File: src/rtl/count_bcd_seg7_if.sv
// Display-stage bus: counter value and strobe in, 7-segment drive and BCD result out.
interface count_bcd_seg7_if;
    logic [7:0]  Count;
    logic        CLK_200KHz;
    logic [7:0]  SEG;
    logic [2:0]  DIG;
    logic [11:0] BCD;
    logic        Valid;

    modport master (
        output Count,
        output CLK_200KHz,
        input  SEG,
        input  DIG,
        input  BCD,
        input  Valid
    );

    modport slave (
        input  Count,
        input  CLK_200KHz,
        output SEG,
        output DIG,
        output BCD,
        output Valid
    );
endinterface

File: src/rtl/count_bcd_seg7.sv
// Binary-to-BCD (sequential double dabble) plus 3-digit multiplexed 7-segment driver.
// Optional leading-zero blanking is enabled by defining SEG7_LZB_EN.
module count_bcd_seg7 #(
    parameter int unsigned SCAN_DIV       = 50000,
    parameter bit          SEG_ACTIVE_LOW = 1'b1
) (
    input logic             CLK_50MHz,
    input logic             Res,
    count_bcd_seg7_if.slave bus
);

    localparam int unsigned CntW   = (SCAN_DIV > 2) ? $clog2(SCAN_DIV) : 1;
    localparam logic [7:0]  SegOff = SEG_ACTIVE_LOW ? 8'hFF : 8'h00;
    localparam logic [2:0]  DigOff = SEG_ACTIVE_LOW ? 3'b111 : 3'b000;

    typedef enum logic [2:0] {StIdle, StLoad, StAdj, StShf, StDone} state_e;

    state_e         state_q;
    logic [2:0]     sync_q;
    logic [7:0]     shift_q;
    logic [11:0]    scratch_q;
    logic [2:0]     bit_cnt_q;
    logic [11:0]    bcd_q;
    logic           valid_q;
    logic [CntW-1:0] scan_cnt_q;
    logic [1:0]     digit_q;
    logic [7:0]     seg_q;
    logic [2:0]     dig_q;
    logic           start;

    // The strobe is asynchronous data here: two flops to settle, a third to find the edge.
    assign start = sync_q[1] & ~sync_q[2];

    always_ff @(posedge CLK_50MHz or negedge Res) begin
        if (!Res) begin
            sync_q <= 3'b000;
        end else begin
            sync_q <= {sync_q[1:0], bus.CLK_200KHz};
        end
    end

    always_ff @(posedge CLK_50MHz or negedge Res) begin
        if (!Res) begin
            state_q   <= StIdle;
            shift_q   <= 8'h00;
            scratch_q <= 12'h000;
            bit_cnt_q <= 3'd0;
            bcd_q     <= 12'h000;
            valid_q   <= 1'b0;
        end else begin
            valid_q <= 1'b0;
            unique case (state_q)
                StIdle: begin
                    if (start) state_q <= StLoad;
                end
                StLoad: begin
                    shift_q   <= bus.Count;
                    scratch_q <= 12'h000;
                    bit_cnt_q <= 3'd0;
                    state_q   <= StAdj;
                end
                StAdj: begin
                    for (int i = 0; i < 3; i++) begin
                        if (scratch_q[4*i +: 4] >= 4'd5) begin
                            scratch_q[4*i +: 4] <= scratch_q[4*i +: 4] + 4'd3;
                        end
                    end
                    state_q <= StShf;
                end
                StShf: begin
                    {scratch_q, shift_q} <= {scratch_q[10:0], shift_q, 1'b0};
                    bit_cnt_q            <= bit_cnt_q + 3'd1;
                    state_q              <= (bit_cnt_q == 3'd7) ? StDone : StAdj;
                end
                StDone: begin
                    bcd_q   <= scratch_q;
                    valid_q <= 1'b1;
                    state_q <= StIdle;
                end
                default: state_q <= StIdle;
            endcase
        end
    end

    always_ff @(posedge CLK_50MHz or negedge Res) begin
        if (!Res) begin
            scan_cnt_q <= '0;
            digit_q    <= 2'd0;
        end else if (scan_cnt_q == CntW'(SCAN_DIV - 1)) begin
            scan_cnt_q <= '0;
            digit_q    <= (digit_q == 2'd2) ? 2'd0 : digit_q + 2'd1;
        end else begin
            scan_cnt_q <= scan_cnt_q + CntW'(1);
        end
    end

    function automatic logic [6:0] seg_decode(input logic [3:0] nib);
        case (nib)
            4'd0:    return 7'h3F;
            4'd1:    return 7'h06;
            4'd2:    return 7'h5B;
            4'd3:    return 7'h4F;
            4'd4:    return 7'h66;
            4'd5:    return 7'h6D;
            4'd6:    return 7'h7D;
            4'd7:    return 7'h07;
            4'd8:    return 7'h7F;
            4'd9:    return 7'h6F;
            default: return 7'h00;
        endcase
    endfunction

    logic [3:0] nibble;
    logic       blank;
    logic [7:0] seg_next;
    logic [2:0] dig_next;

    always_comb begin
        nibble   = 4'h0;
        dig_next = DigOff;
        unique case (digit_q)
            2'd0: begin nibble = bcd_q[3:0];  dig_next = 3'b001 ^ DigOff; end
            2'd1: begin nibble = bcd_q[7:4];  dig_next = 3'b010 ^ DigOff; end
            2'd2: begin nibble = bcd_q[11:8]; dig_next = 3'b100 ^ DigOff; end
            default: ;
        endcase
`ifdef SEG7_LZB_EN
        blank = ((digit_q == 2'd2) && (bcd_q[11:8] == 4'h0)) ||
                ((digit_q == 2'd1) && (bcd_q[11:4] == 8'h00));
`else
        blank = 1'b0;
`endif
        seg_next = blank ? SegOff : ({1'b0, seg_decode(nibble)} ^ SegOff);
    end

    always_ff @(posedge CLK_50MHz or negedge Res) begin
        if (!Res) begin
            seg_q <= SegOff;
            dig_q <= DigOff;
        end else begin
            seg_q <= seg_next;
            dig_q <= dig_next;
        end
    end

    assign bus.SEG   = seg_q;
    assign bus.DIG   = dig_q;
    assign bus.BCD   = bcd_q;
    assign bus.Valid = valid_q;

endmodule

File: src/flat_wrapper.sv
// flat-port wrapper written by rule: the top's interface ports become plain ports
module count_bcd_seg7_flat 
#(
    parameter int unsigned SCAN_DIV       = 50000,
    parameter bit          SEG_ACTIVE_LOW = 1'b1
)
  (CLK_50MHz, Res, bus_Count, bus_CLK_200KHz, bus_SEG, bus_DIG, bus_BCD, bus_Valid);
  count_bcd_seg7_if bus_i ();
  input logic CLK_50MHz;
  input logic Res;
  input wire logic [$bits(bus_i.Count)-1:0] bus_Count;
  input wire logic [$bits(bus_i.CLK_200KHz)-1:0] bus_CLK_200KHz;
  output wire logic [$bits(bus_i.SEG)-1:0] bus_SEG;
  output wire logic [$bits(bus_i.DIG)-1:0] bus_DIG;
  output wire logic [$bits(bus_i.BCD)-1:0] bus_BCD;
  output wire logic [$bits(bus_i.Valid)-1:0] bus_Valid;
  assign bus_i.Count = bus_Count;
  assign bus_i.CLK_200KHz = bus_CLK_200KHz;
  assign bus_SEG = bus_i.SEG;
  assign bus_DIG = bus_i.DIG;
  assign bus_BCD = bus_i.BCD;
  assign bus_Valid = bus_i.Valid;
  count_bcd_seg7 #(.SCAN_DIV(SCAN_DIV), .SEG_ACTIVE_LOW(SEG_ACTIVE_LOW)) u_core (.CLK_50MHz(CLK_50MHz), .Res(Res), .bus(bus_i));
endmodule
File: config.mk
export PLATFORM = asap7
export DESIGN_NAME = count_bcd_seg7_flat
export DESIGN_NICKNAME = d
export VERILOG_FILES = /design/src/rtl/count_bcd_seg7_if.sv /design/src/rtl/count_bcd_seg7.sv /design/src/flat_wrapper.sv
export SDC_FILE = /design/constraint.sdc
export NUM_CORES = 1
export LEC_CHECK = 0
export BUFFER_PORTS_ARGS = -buffer_cell BUFx2_ASAP7_75t_R
export CAP_MARGIN = 5
export CORE_UTILIZATION = 39
export CORNER = BC
export CTS_CLUSTER_SIZE = 16
export DETAILED_ROUTE_END_ITERATION = 10
export GPL_TIMING_DRIVEN = 1
export MAX_ROUTING_LAYER = M5
export SLEW_MARGIN = 20
export SYNTH_ARGS = -nofsm -noshare
export SYNTH_HDL_FRONTEND = slang
export SYNTH_SLANG_ARGS = --single-unit
File: constraint.sdc
# times in ps, capacitances in fF
create_clock -name CLK_50MHz -period 290 [get_ports CLK_50MHz]
set_input_delay 72.5 -clock CLK_50MHz [delete_from_list [all_inputs] [get_ports CLK_50MHz]]
set_output_delay 72.5 -clock CLK_50MHz [all_outputs]
set_load 2 [all_outputs]
==> results.toml, run 1 <==
[sta]
timing.fmax_ghz = 4.19
setup_viol = 0
fin_tns_setup_ps = 0
rsz0062_at_grt = "no"
finalHoldViolCount = 0
max-slew-margin-rel_pct = 66.4
layout_worst_path_cycle_share_pct = 82.3
fin_crit_ps = 239
slew_violations = 0
skew_ps = 2.64
tightest_slew_ps = 107

[worst_hold_path]
hold_class = "input port to register"
min_to = "u_core.sync_q[0]"
min_path_cells = 1
worstHoldStart = "bus_CLK_200KHz"

[clock_tree]
cts_buffer_depth = 2
holdBufCountCts = 0
clkTransAtPathRegs_ps = 17
cts.sink_count = 70
cts_tree = "built"
cts_setup_buffers = 0
cts_max_level = 3
cts_buffers = 9
cts_root_buffer = "BUFx4"
clk_latency_ps = 46
ctsResizeCount = 0

[grt]
grt_pass1_wl_um = 1440
grt_pass1_vias = 3162
grt_max_degree = 43
grt_overflow = 0
track_usage_pct = 8.08

[die]
start_util_pct = 39.8
num_io_pins = 35
fp.dieH_um = 13.5
die_x_um = 13.5
rows = 42
dieArea_um2 = 182
core_area_um2 = 130

[critical_path]
critPathMaxStageDelay_ps = 55
ff2ff_setup_slack_ps = 51
crit_path_cell_trace = "OR4x2 -> OR5x2 -> OR3x4 -> OR2x2 -> XOR2x2"
r2r_start = "u_core.scan_cnt_q[0]"
arrival_ps = 273
cp_max_fo = 6
required_ps = 325
rr_worst_depth = 5
end_kind = "register"
critPathSlowestCell = "DFFASRHQNx1"
startpoint_type = "register"
r2r_end = "u_core.scan_cnt_q[11]"
critical_path_class = "register to register"

[power]
seq_power_share_pct = 32.9
p_sw_share_pct = 38.9
powerDensity_nw_per_um2 = 28100
combPwrFrac_pct = 49.0
p_clk_share_pct = 18.1
netSwitchingPower_mw = 0.666
ir_drop_mv = 6.49
p_leak_nw = 29.0
p_int_mw = 1.05
fin_total_pwr_mw = 1.71

[job]
drv_cap = 0

[synth]
ys_ff_latch = 70
async_reset_ff_share_pct = 100
synth_ff_type = "DFFASRHQNx1"
yosys_warnings = 1
syn_avg_cell_area_um2 = 0.150
yosysUniqueCellTypes = 32
syn_inst = 345
seq_area_frac_synth_pct = 51.4
netlist_area_um2 = 51.6

[routing]
via_count = 3329
antenna_left = 0
vias_per_cell = 6.23
routedWlPerCell_um = 1.60
drc = 0
routed_wl_um = 855
drt_iter0_drc = 49
first_pass_iters = 3

[final_layout]
post-route-util_pct = 46.8
stdcell_count = 534
area_delta_synth_final_pct = 17.8
drive_gt1_share_pct = 27.6
fillCellCount = 675
stdcell_area_um2 = 60.8
diodes = 0
finish.net_count = 456

[status]
status = "finished, final reports clean"

[placement]
hpwl_um = 632
portBuffers = 33
place_area_um2 = 58.7
gp_congestion = 0.531
placed_cells = 518
==> power by group through the flow <==
stage	registers (mW)	clock network, mW	logic, mW
2_1_floorplan	0.539	0	0.774
3_3_place_gp	0.572	0	0.836
3_5_place_dp	0.572	0	0.843
4_1_cts	0.564	0.313	0.844
5_1_grt	0.571	0.325	0.881
6_report	0.564	0.309	0.839
==> kinds of logic (layout without fill, tap and decap cells) <==
logic type | after synthesis | in the layout | synth area share, %
other | 1 | 71 | 0.0847
flip-flops | 70 | 70 | 51.4
buffers and inverters | 63 | 98 | 6.35
XOR/XNOR | 9 | 9 | 2.80
AO/OA/AOI/OAI | 104 | 104 | 21.8
AND/OR/NAND/NOR | 98 | 98 | 17.6
==> cells in the final DEF (no fill, tap or decap), types with 2 or more instances in the layout <==
cell type    netlist  final
NAND2x1           38     38
BUFx3              0      3
OR3x4              3      3
XNOR2x2            3      3
AND3x1             9      9
OA211x2           16     16
BUFx8              0      4
OR3x1             13     13
AO22x1             2      2
AO32x1             2      2
INVx1             45     45
OA21x2            22     22
BUFx4              0      9
TIEHIx1            1     71
OAI22x1            4      4
OR2x2              4      4
AOI21x1           18     18
XOR2x2             6      6
NOR2x1             8      8
AND2x2            10     10
DFFASRHQNx1       70     70
BUFx12             0      2
OA22x2             2      2
BUFx2             18     33
AND4x1             2      2
AO21x1            30     30
OAI21x1            5      5
OR4x1              6      6
==> layout make-up <==
| type | instances | area [um^2] | area share, % |
|---|---|---|---|
| clock buffers | 15 | 2.08 | 3.43 |
| well taps | 84 | 2.45 | 4.03 |
| multi-input cells | 211 | 21.8 | 35.8 |
| inverters | 45 | 1.97 | 3.24 |
| repair buffers | 37 | 2.81 | 4.63 |
| clock inverters | 1 | 0.0729 | 0.120 |
| tie cells | 71 | 3.11 | 5.11 |
| flip-flops and latches | 70 | 26.5 | 43.6 |
==> Yosys cell counts, types with 6 or more instances <==
cell / number / area [um^2]
NAND2x1: 38 / 3.32
AND3x1: 9 / 0.787
AOI21x1: 18 / 2.10
OA21x2: 22 / 2.25
AO21x1: 30 / 2.62
XOR2x2: 6 / 0.962
DFFASRHQNx1: 70 / 26.5
AND2x2: 10 / 0.875
OR4x1: 6 / 0.612
NOR2x1: 8 / 0.700
INVx1: 45 / 1.97
OA211x2: 16 / 1.87
BUFx2: 18 / 1.31
OR3x1: 13 / 1.14
==> critical path, delay by kind of cell, from the launching register on <==
kind / cells / cell delay (ps)
and+or+nand+nor: 4 / 147
xor gates and xnor gates: 1 / 23
DFF: 1 / 55
==> metrics by stage <==
stage / hold slack (ps) / worst slack, ps
3_3_place_gp: 32.3 / 55.4
3_5_place_dp: 31.8 / 53.6
4_1_cts: 21.5 / 52.1
2_1_floorplan: 30.8 / 59.7
6_report: 23.0 / 51.4
5_1_grt: 19.2 / 47.1
==> metal layers <==
layer	wire length, um	GRT usage, %	up-vias
M4	52	2.05	24
M3	429	12.2	132
M6	0	-	0
M1	-	-	1290
M5	25	2.47	0
M2	347	13.7	1883
M7	0	-	-
==> worst max path at each step <==
stage | from | to | cells after the start
2_1_floorplan | u_core.scan_cnt_q[0] | u_core.scan_cnt_q[11] | 5
3_3_place_gp | u_core.scan_cnt_q[0] | u_core.scan_cnt_q[11] | 5
3_5_place_dp | u_core.scan_cnt_q[0] | u_core.scan_cnt_q[11] | 5
4_1_cts | u_core.scan_cnt_q[0] | u_core.scan_cnt_q[14] | 5
5_1_grt | u_core.scan_cnt_q[0] | u_core.scan_cnt_q[14] | 5
6_report | u_core.scan_cnt_q[0] | u_core.scan_cnt_q[11] | 5
==> flip-flops by register name (all words and copies together), names as in the netlist <==
name and flops:
u_core.shift_q 8, u_core.state_q 3, u_core.bit_cnt_q 3, u_core.bus.BCD 12, u_core.scan_cnt_q 16, u_core.scratch_q 12, u_core.bus.Valid 1, u_core.bus.DIG 3
u_core.sync_q 3, u_core.bus.SEG 7, u_core.digit_q 2
No activity file was read; power rests on OpenSTA's default activity.
==> inputs of run 2 (changes only) <==
==> constraint.sdc (replaced) <==
# times in ps, capacitances in fF
create_clock -name CLK_50MHz -period 200 [get_ports CLK_50MHz]
set_input_delay 50 -clock CLK_50MHz [delete_from_list [all_inputs] [get_ports CLK_50MHz]]
set_output_delay 50 -clock CLK_50MHz [all_outputs]
set_load 2 [all_outputs]
==> results.toml, run 2 (same netlist as run 1, synthesis figures left out) <==
[sta]
finalHoldViolCount = 0
fin_crit_ps = 203
rsz0062_at_grt = "yes"
max-slew-margin-rel_pct = 75.6
timing.fmax_ghz = 4.93
fin_tns_setup_ps = -5.97
skew_ps = 2.92
setup_viol = 3
slew_violations = 0
tightest_slew_ps = 77.9
layout_worst_path_cycle_share_pct = 101
layout_setup_ws_ps = -2.88

[grt]
grt_pass1_vias = 3285
grt_pass1_wl_um = 1490
track_usage_pct = 8.37
grt_overflow = 0
grt_max_degree = 34

[final_layout]
final_cell_mix = "71 x TIEHIx1, 70 x DFFASRHQNx1, 45 x INVx1"
drive_gt1_share_pct = 31.5
area_delta_synth_final_pct = 21.5
final_common_cell = "TIEHIx1"
finish.net_count = 484
largest_reg_flops = 16
stdcell_count = 560
top_register = "u_core.scan_cnt_q"
stdcell_area_um2 = 62.8
diodes = 0
post-route-util_pct = 48.3

[clock_tree]
cts_root_buffer = "BUFx4"
clkTransAtPathRegs_ps = 16
clk_latency_ps = 46
cts_tree = "built"
cts.sink_count = 70
cts_buffers = 9
cts_buffer_depth = 2
cts_max_level = 3

[critical_path]
crit_family = "simple AND/OR/NAND/NOR gates"
critical_path_class = "register to register"
cp_max_fo = 4
critPathMaxStageDelay_ps = 44
arrival_ps = 236
required_ps = 233
startpoint_type = "register"
end_kind = "register"
crit_path_cell_trace = "OR4x2 -> OR5x2 -> OR4x1 -> XOR2x2 -> AND2x2"
cp.buffers_inverters = 0
cp.depth = 5
critPathSlowestCell = "DFFASRHQNx1"
rr_worst_depth = 5

[routing]
antenna_left = 0
via_count = 3371
drt_iter0_drc = 62
routedWlPerCell_um = 1.57
drc = 0
first_pass_iters = 3
routed_wl_um = 880
vias_per_cell = 6.02

[placement]
place_area_um2 = 61.1
portBuffers = 33
placed_cells = 544
hpwl_um = 676
gp_congestion = 0.527

[status]
status = "finished with violations"
violations = "setup timing"

[die]
num_io_pins = 35
rows = 42
dieArea_um2 = 182
die_x_um = 13.5
fp.dieH_um = 13.5
core_area_um2 = 130
start_util_pct = 39.8

[power]
fin_total_pwr_mw = 2.44
powerDensity_nw_per_um2 = 38800
p_leak_nw = 32.0
ir_drop_mv = 8.00

[job]
drv_cap = 0

[worst_hold_path]
hold_class = "input port to asynchronous set/reset pin"
[run 2: cell type report]
class	instances	area (um^2)
fill	707	67.1
clock inverter	1	0.0729
tie	71	3.11
clock buffer	13	1.37
inverter	45	1.97
tap	84	2.45
multi-input combinational	211	21.8
timing repair buffer	65	5.48
sequential	70	26.5
[run 2: per-layer routing]
metal | share of wire, % | vias to the layer above | wire [um] | track usage [%]
M7 | 0 | - | 0 | -
M6 | 0 | 0 | 0 | -
M5 | 3.6 | 0 | 32 | 2.70
M4 | 7.6 | 29 | 67 | 1.90
M3 | 50 | 136 | 439 | 13.0
M2 | 39 | 1862 | 341 | 13.9
M1 | - | 1344 | - | -
[run 2: path summary, 6_finish.rpt]
kind / start / end / slack, ps
setup / recovery: u_core.scan_cnt_q[3] / u_core.scan_cnt_q[14] / -3
hold / removal: Res / u_core.bus.BCD[3] / 11
setup reg to reg: u_core.scan_cnt_q[3] / u_core.scan_cnt_q[14] / -3
hold reg to reg: u_core.sync_q[0] / u_core.sync_q[1] / 31
max in group asynchronous: Res / u_core.shift_q[4] / 135
min in group CLK_50MHz: bus_CLK_200KHz / u_core.sync_q[0] / 13
[run 2: worst register-to-register path, stage delays in order, from the launching register on]
cell and delay, ps:
DFFASRHQNx1 44, OR4x2 34, OR5x2 37, OR4x1 34, XOR2x2 27, AND2x2 14
[run 2: report_power, final]
| group | total, mW | leakage, nW | switching, mW | internal (mW) |
|---|---|---|---|---|
| registers | 0.797 | 7.75 | 0.130 | 0.667 |
| logic | 1.30 | 23.2 | 0.670 | 0.632 |
| clock network | 0.337 | 1.09 | 0.175 | 0.162 |
| total | 2.44 | 32.0 | 0.974 | 1.46 |
[run 2: metrics by stage]
stage / worst slack, ps / hold WS (ps)
6_report: -2.88 / 11.2
5_1_grt: -8.46 / 8.44
3_5_place_dp: -1.70 / 32.1
4_1_cts: -5.02 / 9.23
2_1_floorplan: -23.9 / 24.2
3_3_place_gp: 0.938 / 31.6
[run 2: timing repair]
item / 4_1_cts / 5_1_grt
pin swaps: 2 / 2
setup endpoints to repair: 4 / 4
gates resized for setup: 1 / 0
hold buffers: 1 / 0
endpoints found under the hold margin: 1 / 0
setup buffers: 0 / 1
==> inputs of run 3 (changes only) <==
--- a/config.mk
+++ b/config.mk
@@ -13,6 +13,7 @@
 export DETAILED_ROUTE_END_ITERATION = 10
 export GPL_TIMING_DRIVEN = 1
 export MAX_ROUTING_LAYER = M5
+export SETUP_SLACK_MARGIN = 15.0
 export SLEW_MARGIN = 20
 export SYNTH_ARGS = -nofsm -noshare
 export SYNTH_HDL_FRONTEND = slang
==> results.toml, run 3 (same netlist as run 1, synthesis figures left out) <==
[status]
status = "finished with violations"
violations = "setup timing"

[sta]
setup_viol = 1
skew_ps = 3.56
layout_worst_path_cycle_share_pct = 101
max-slew-margin-rel_pct = 71.2
fin_tns_setup_ps = -2.06
tightest_slew_ps = 92.0
timing.fmax_ghz = 4.95
whs_ps = 11.2
rsz0062_at_grt = "yes"
slew_violations = 0
fin_crit_ps = 202
finalHoldViolCount = 0
layout_setup_ws_ps = -2.06

[clock_tree]
cts_buffers = 9
cts_root_buffer = "BUFx4"
cts.sink_count = 70
clk_latency_ps = 47
cts_buffer_depth = 2
cts_max_level = 3
cts_tree = "built"
clkTransAtPathRegs_ps = 18

[critical_path]
cp_max_fo = 3
end_kind = "register"
critPathSlowestCell = "DFFASRHQNx1"
startpoint_type = "register"
ff2ff_setup_slack_ps = -2
crit_end = "u_core.scan_cnt_q[11]"
cp.buffers_inverters = 0
r2r_end = "u_core.scan_cnt_q[11]"
critPathMaxStageDelay_ps = 45
arrival_ps = 235
r2r_start = "u_core.scan_cnt_q[0]"
critical_path_class = "register to register"
crit_path_cell_trace = "OR4x2 -> OR5x2 -> OR3x4 -> OR2x2 -> XOR2x2"
startpoint = "u_core.scan_cnt_q[0]"
crit_family = "simple AND/OR/NAND/NOR gates"
required_ps = 233
rr_worst_depth = 5
cp.depth = 5

[job]
drv_cap = 0

[final_layout]
post-route-util_pct = 49.1
drive_gt1_share_pct = 33.3
largest_reg_flops = 16
finish.net_count = 490
fillCellCount = 681
stdcell_area_um2 = 63.8
diodes = 0
multiInputGateArea_um2 = 22.0
seqCellArea_um2 = 26.5
final_cell_mix = "71 x TIEHIx1, 70 x DFFASRHQNx1, 45 x INVx1"
area_delta_synth_final_pct = 23.5
final_common_cell = "TIEHIx1"
top_register = "u_core.scan_cnt_q"

[power]
p_clk_share_pct = 15.9
seq_power_share_pct = 31.4
powerDensity_nw_per_um2 = 39300
fin_total_pwr_mw = 2.50
netSwitchingPower_mw = 0.984
combPwrFrac_pct = 52.7
p_sw_share_pct = 39.3
ir_drop_mv = 12.0
p_leak_nw = 33.4
p_int_mw = 1.52

[routing]
drt_iter0_drc = 67
wl_m3_um = 458
wl_m2_um = 346
wl_m4_um = 58
antenna_left = 0
vias_per_cell = 6.12
first_pass_iters = 3
routedWlPerCell_um = 1.56
via_count = 3472
routed_wl_um = 882
drc = 0

[die]
start_util_pct = 39.8
die_x_um = 13.5
dieArea_um2 = 182
rows = 42
fp.dieH_um = 13.5
num_io_pins = 35
core_area_um2 = 130

[grt]
grt_overflow = 0
grt_max_degree = 49
track_usage_pct = 8.38
grt_pass1_wl_um = 1500
grt_pass1_vias = 3294

[placement]
gp_congestion = 0.534
hpwl_um = 661
place_area_um2 = 60.7
portBuffers = 33

[worst_hold_path]
hold_class = "input port to asynchronous set/reset pin"
run 3: cell count changes in the layout (fill, tap and decap cells not counted), moves of 2 or more:
cell    previous run  this run
BUFx2             37        34
BUFx8              0         3
BUFx6f             5         3
BUFx3             26        34
run 3: metal layers:
layer	up-vias	track usage (%)	part of all wire, %
M3	131	13.5	52
M5	0	2.26	2.2
M6	0	-	0
M1	1357	-	-
M7	-	-	0
M2	1960	13.7	39
M4	24	1.92	6.6
run 3: metrics by stage:
stage | setup WS [ps] | cells
floorplan | -23.9 | 415
global placement | 2.49 | 541
detailed placement | 0.493 | 541
CTS | -1.28 | 561
global route | -6.12 | 567
finish | -2.06 | 567
run 3: worst min path at each step:
stage | slack (ps) | from | cells past startpoint | to
2_1_floorplan | 24 | Res | 0 | u_core.bus.DIG[0]
3_3_place_gp | 31 | u_core.sync_q[0] | 1 | u_core.sync_q[1]
3_5_place_dp | 31 | u_core.sync_q[0] | 1 | u_core.sync_q[1]
4_1_cts | 10 | Res | 1 | u_core.bus.DIG[2]
5_1_grt | 9 | bus_CLK_200KHz | 2 | u_core.sync_q[0]
6_report | 11 | Res | 1 | u_core.bus.DIG[2]
run 3: what timing repair did:
item                                   4_1_cts  5_1_grt
hold buffers                                 1        0
resized for setup                            2        3
setup endpoints to repair                   12       10
endpoints found under the hold margin        1        0
setup buffers                                4        6
pin swaps                                    1        6
run 3: area by class of cell:
type	count	share of cell area (%)
clock inverters	2	0.251
well taps	84	3.84
tie cells	71	4.87
repair buffers	71	9.24
multi-input cells	211	34.5
clock buffers	13	2.63
flip-flops and latches	70	41.6
inverters	45	3.09
run 3: power by group through the flow:
stage	combinational, mW	clock [mW]	sequential [mW]
floorplan	1.12	0	0.782
global placement	1.30	0	0.799
detailed placement	1.31	0	0.800
CTS	1.31	0.407	0.788
global route	1.39	0.425	0.798
finish	1.32	0.398	0.786
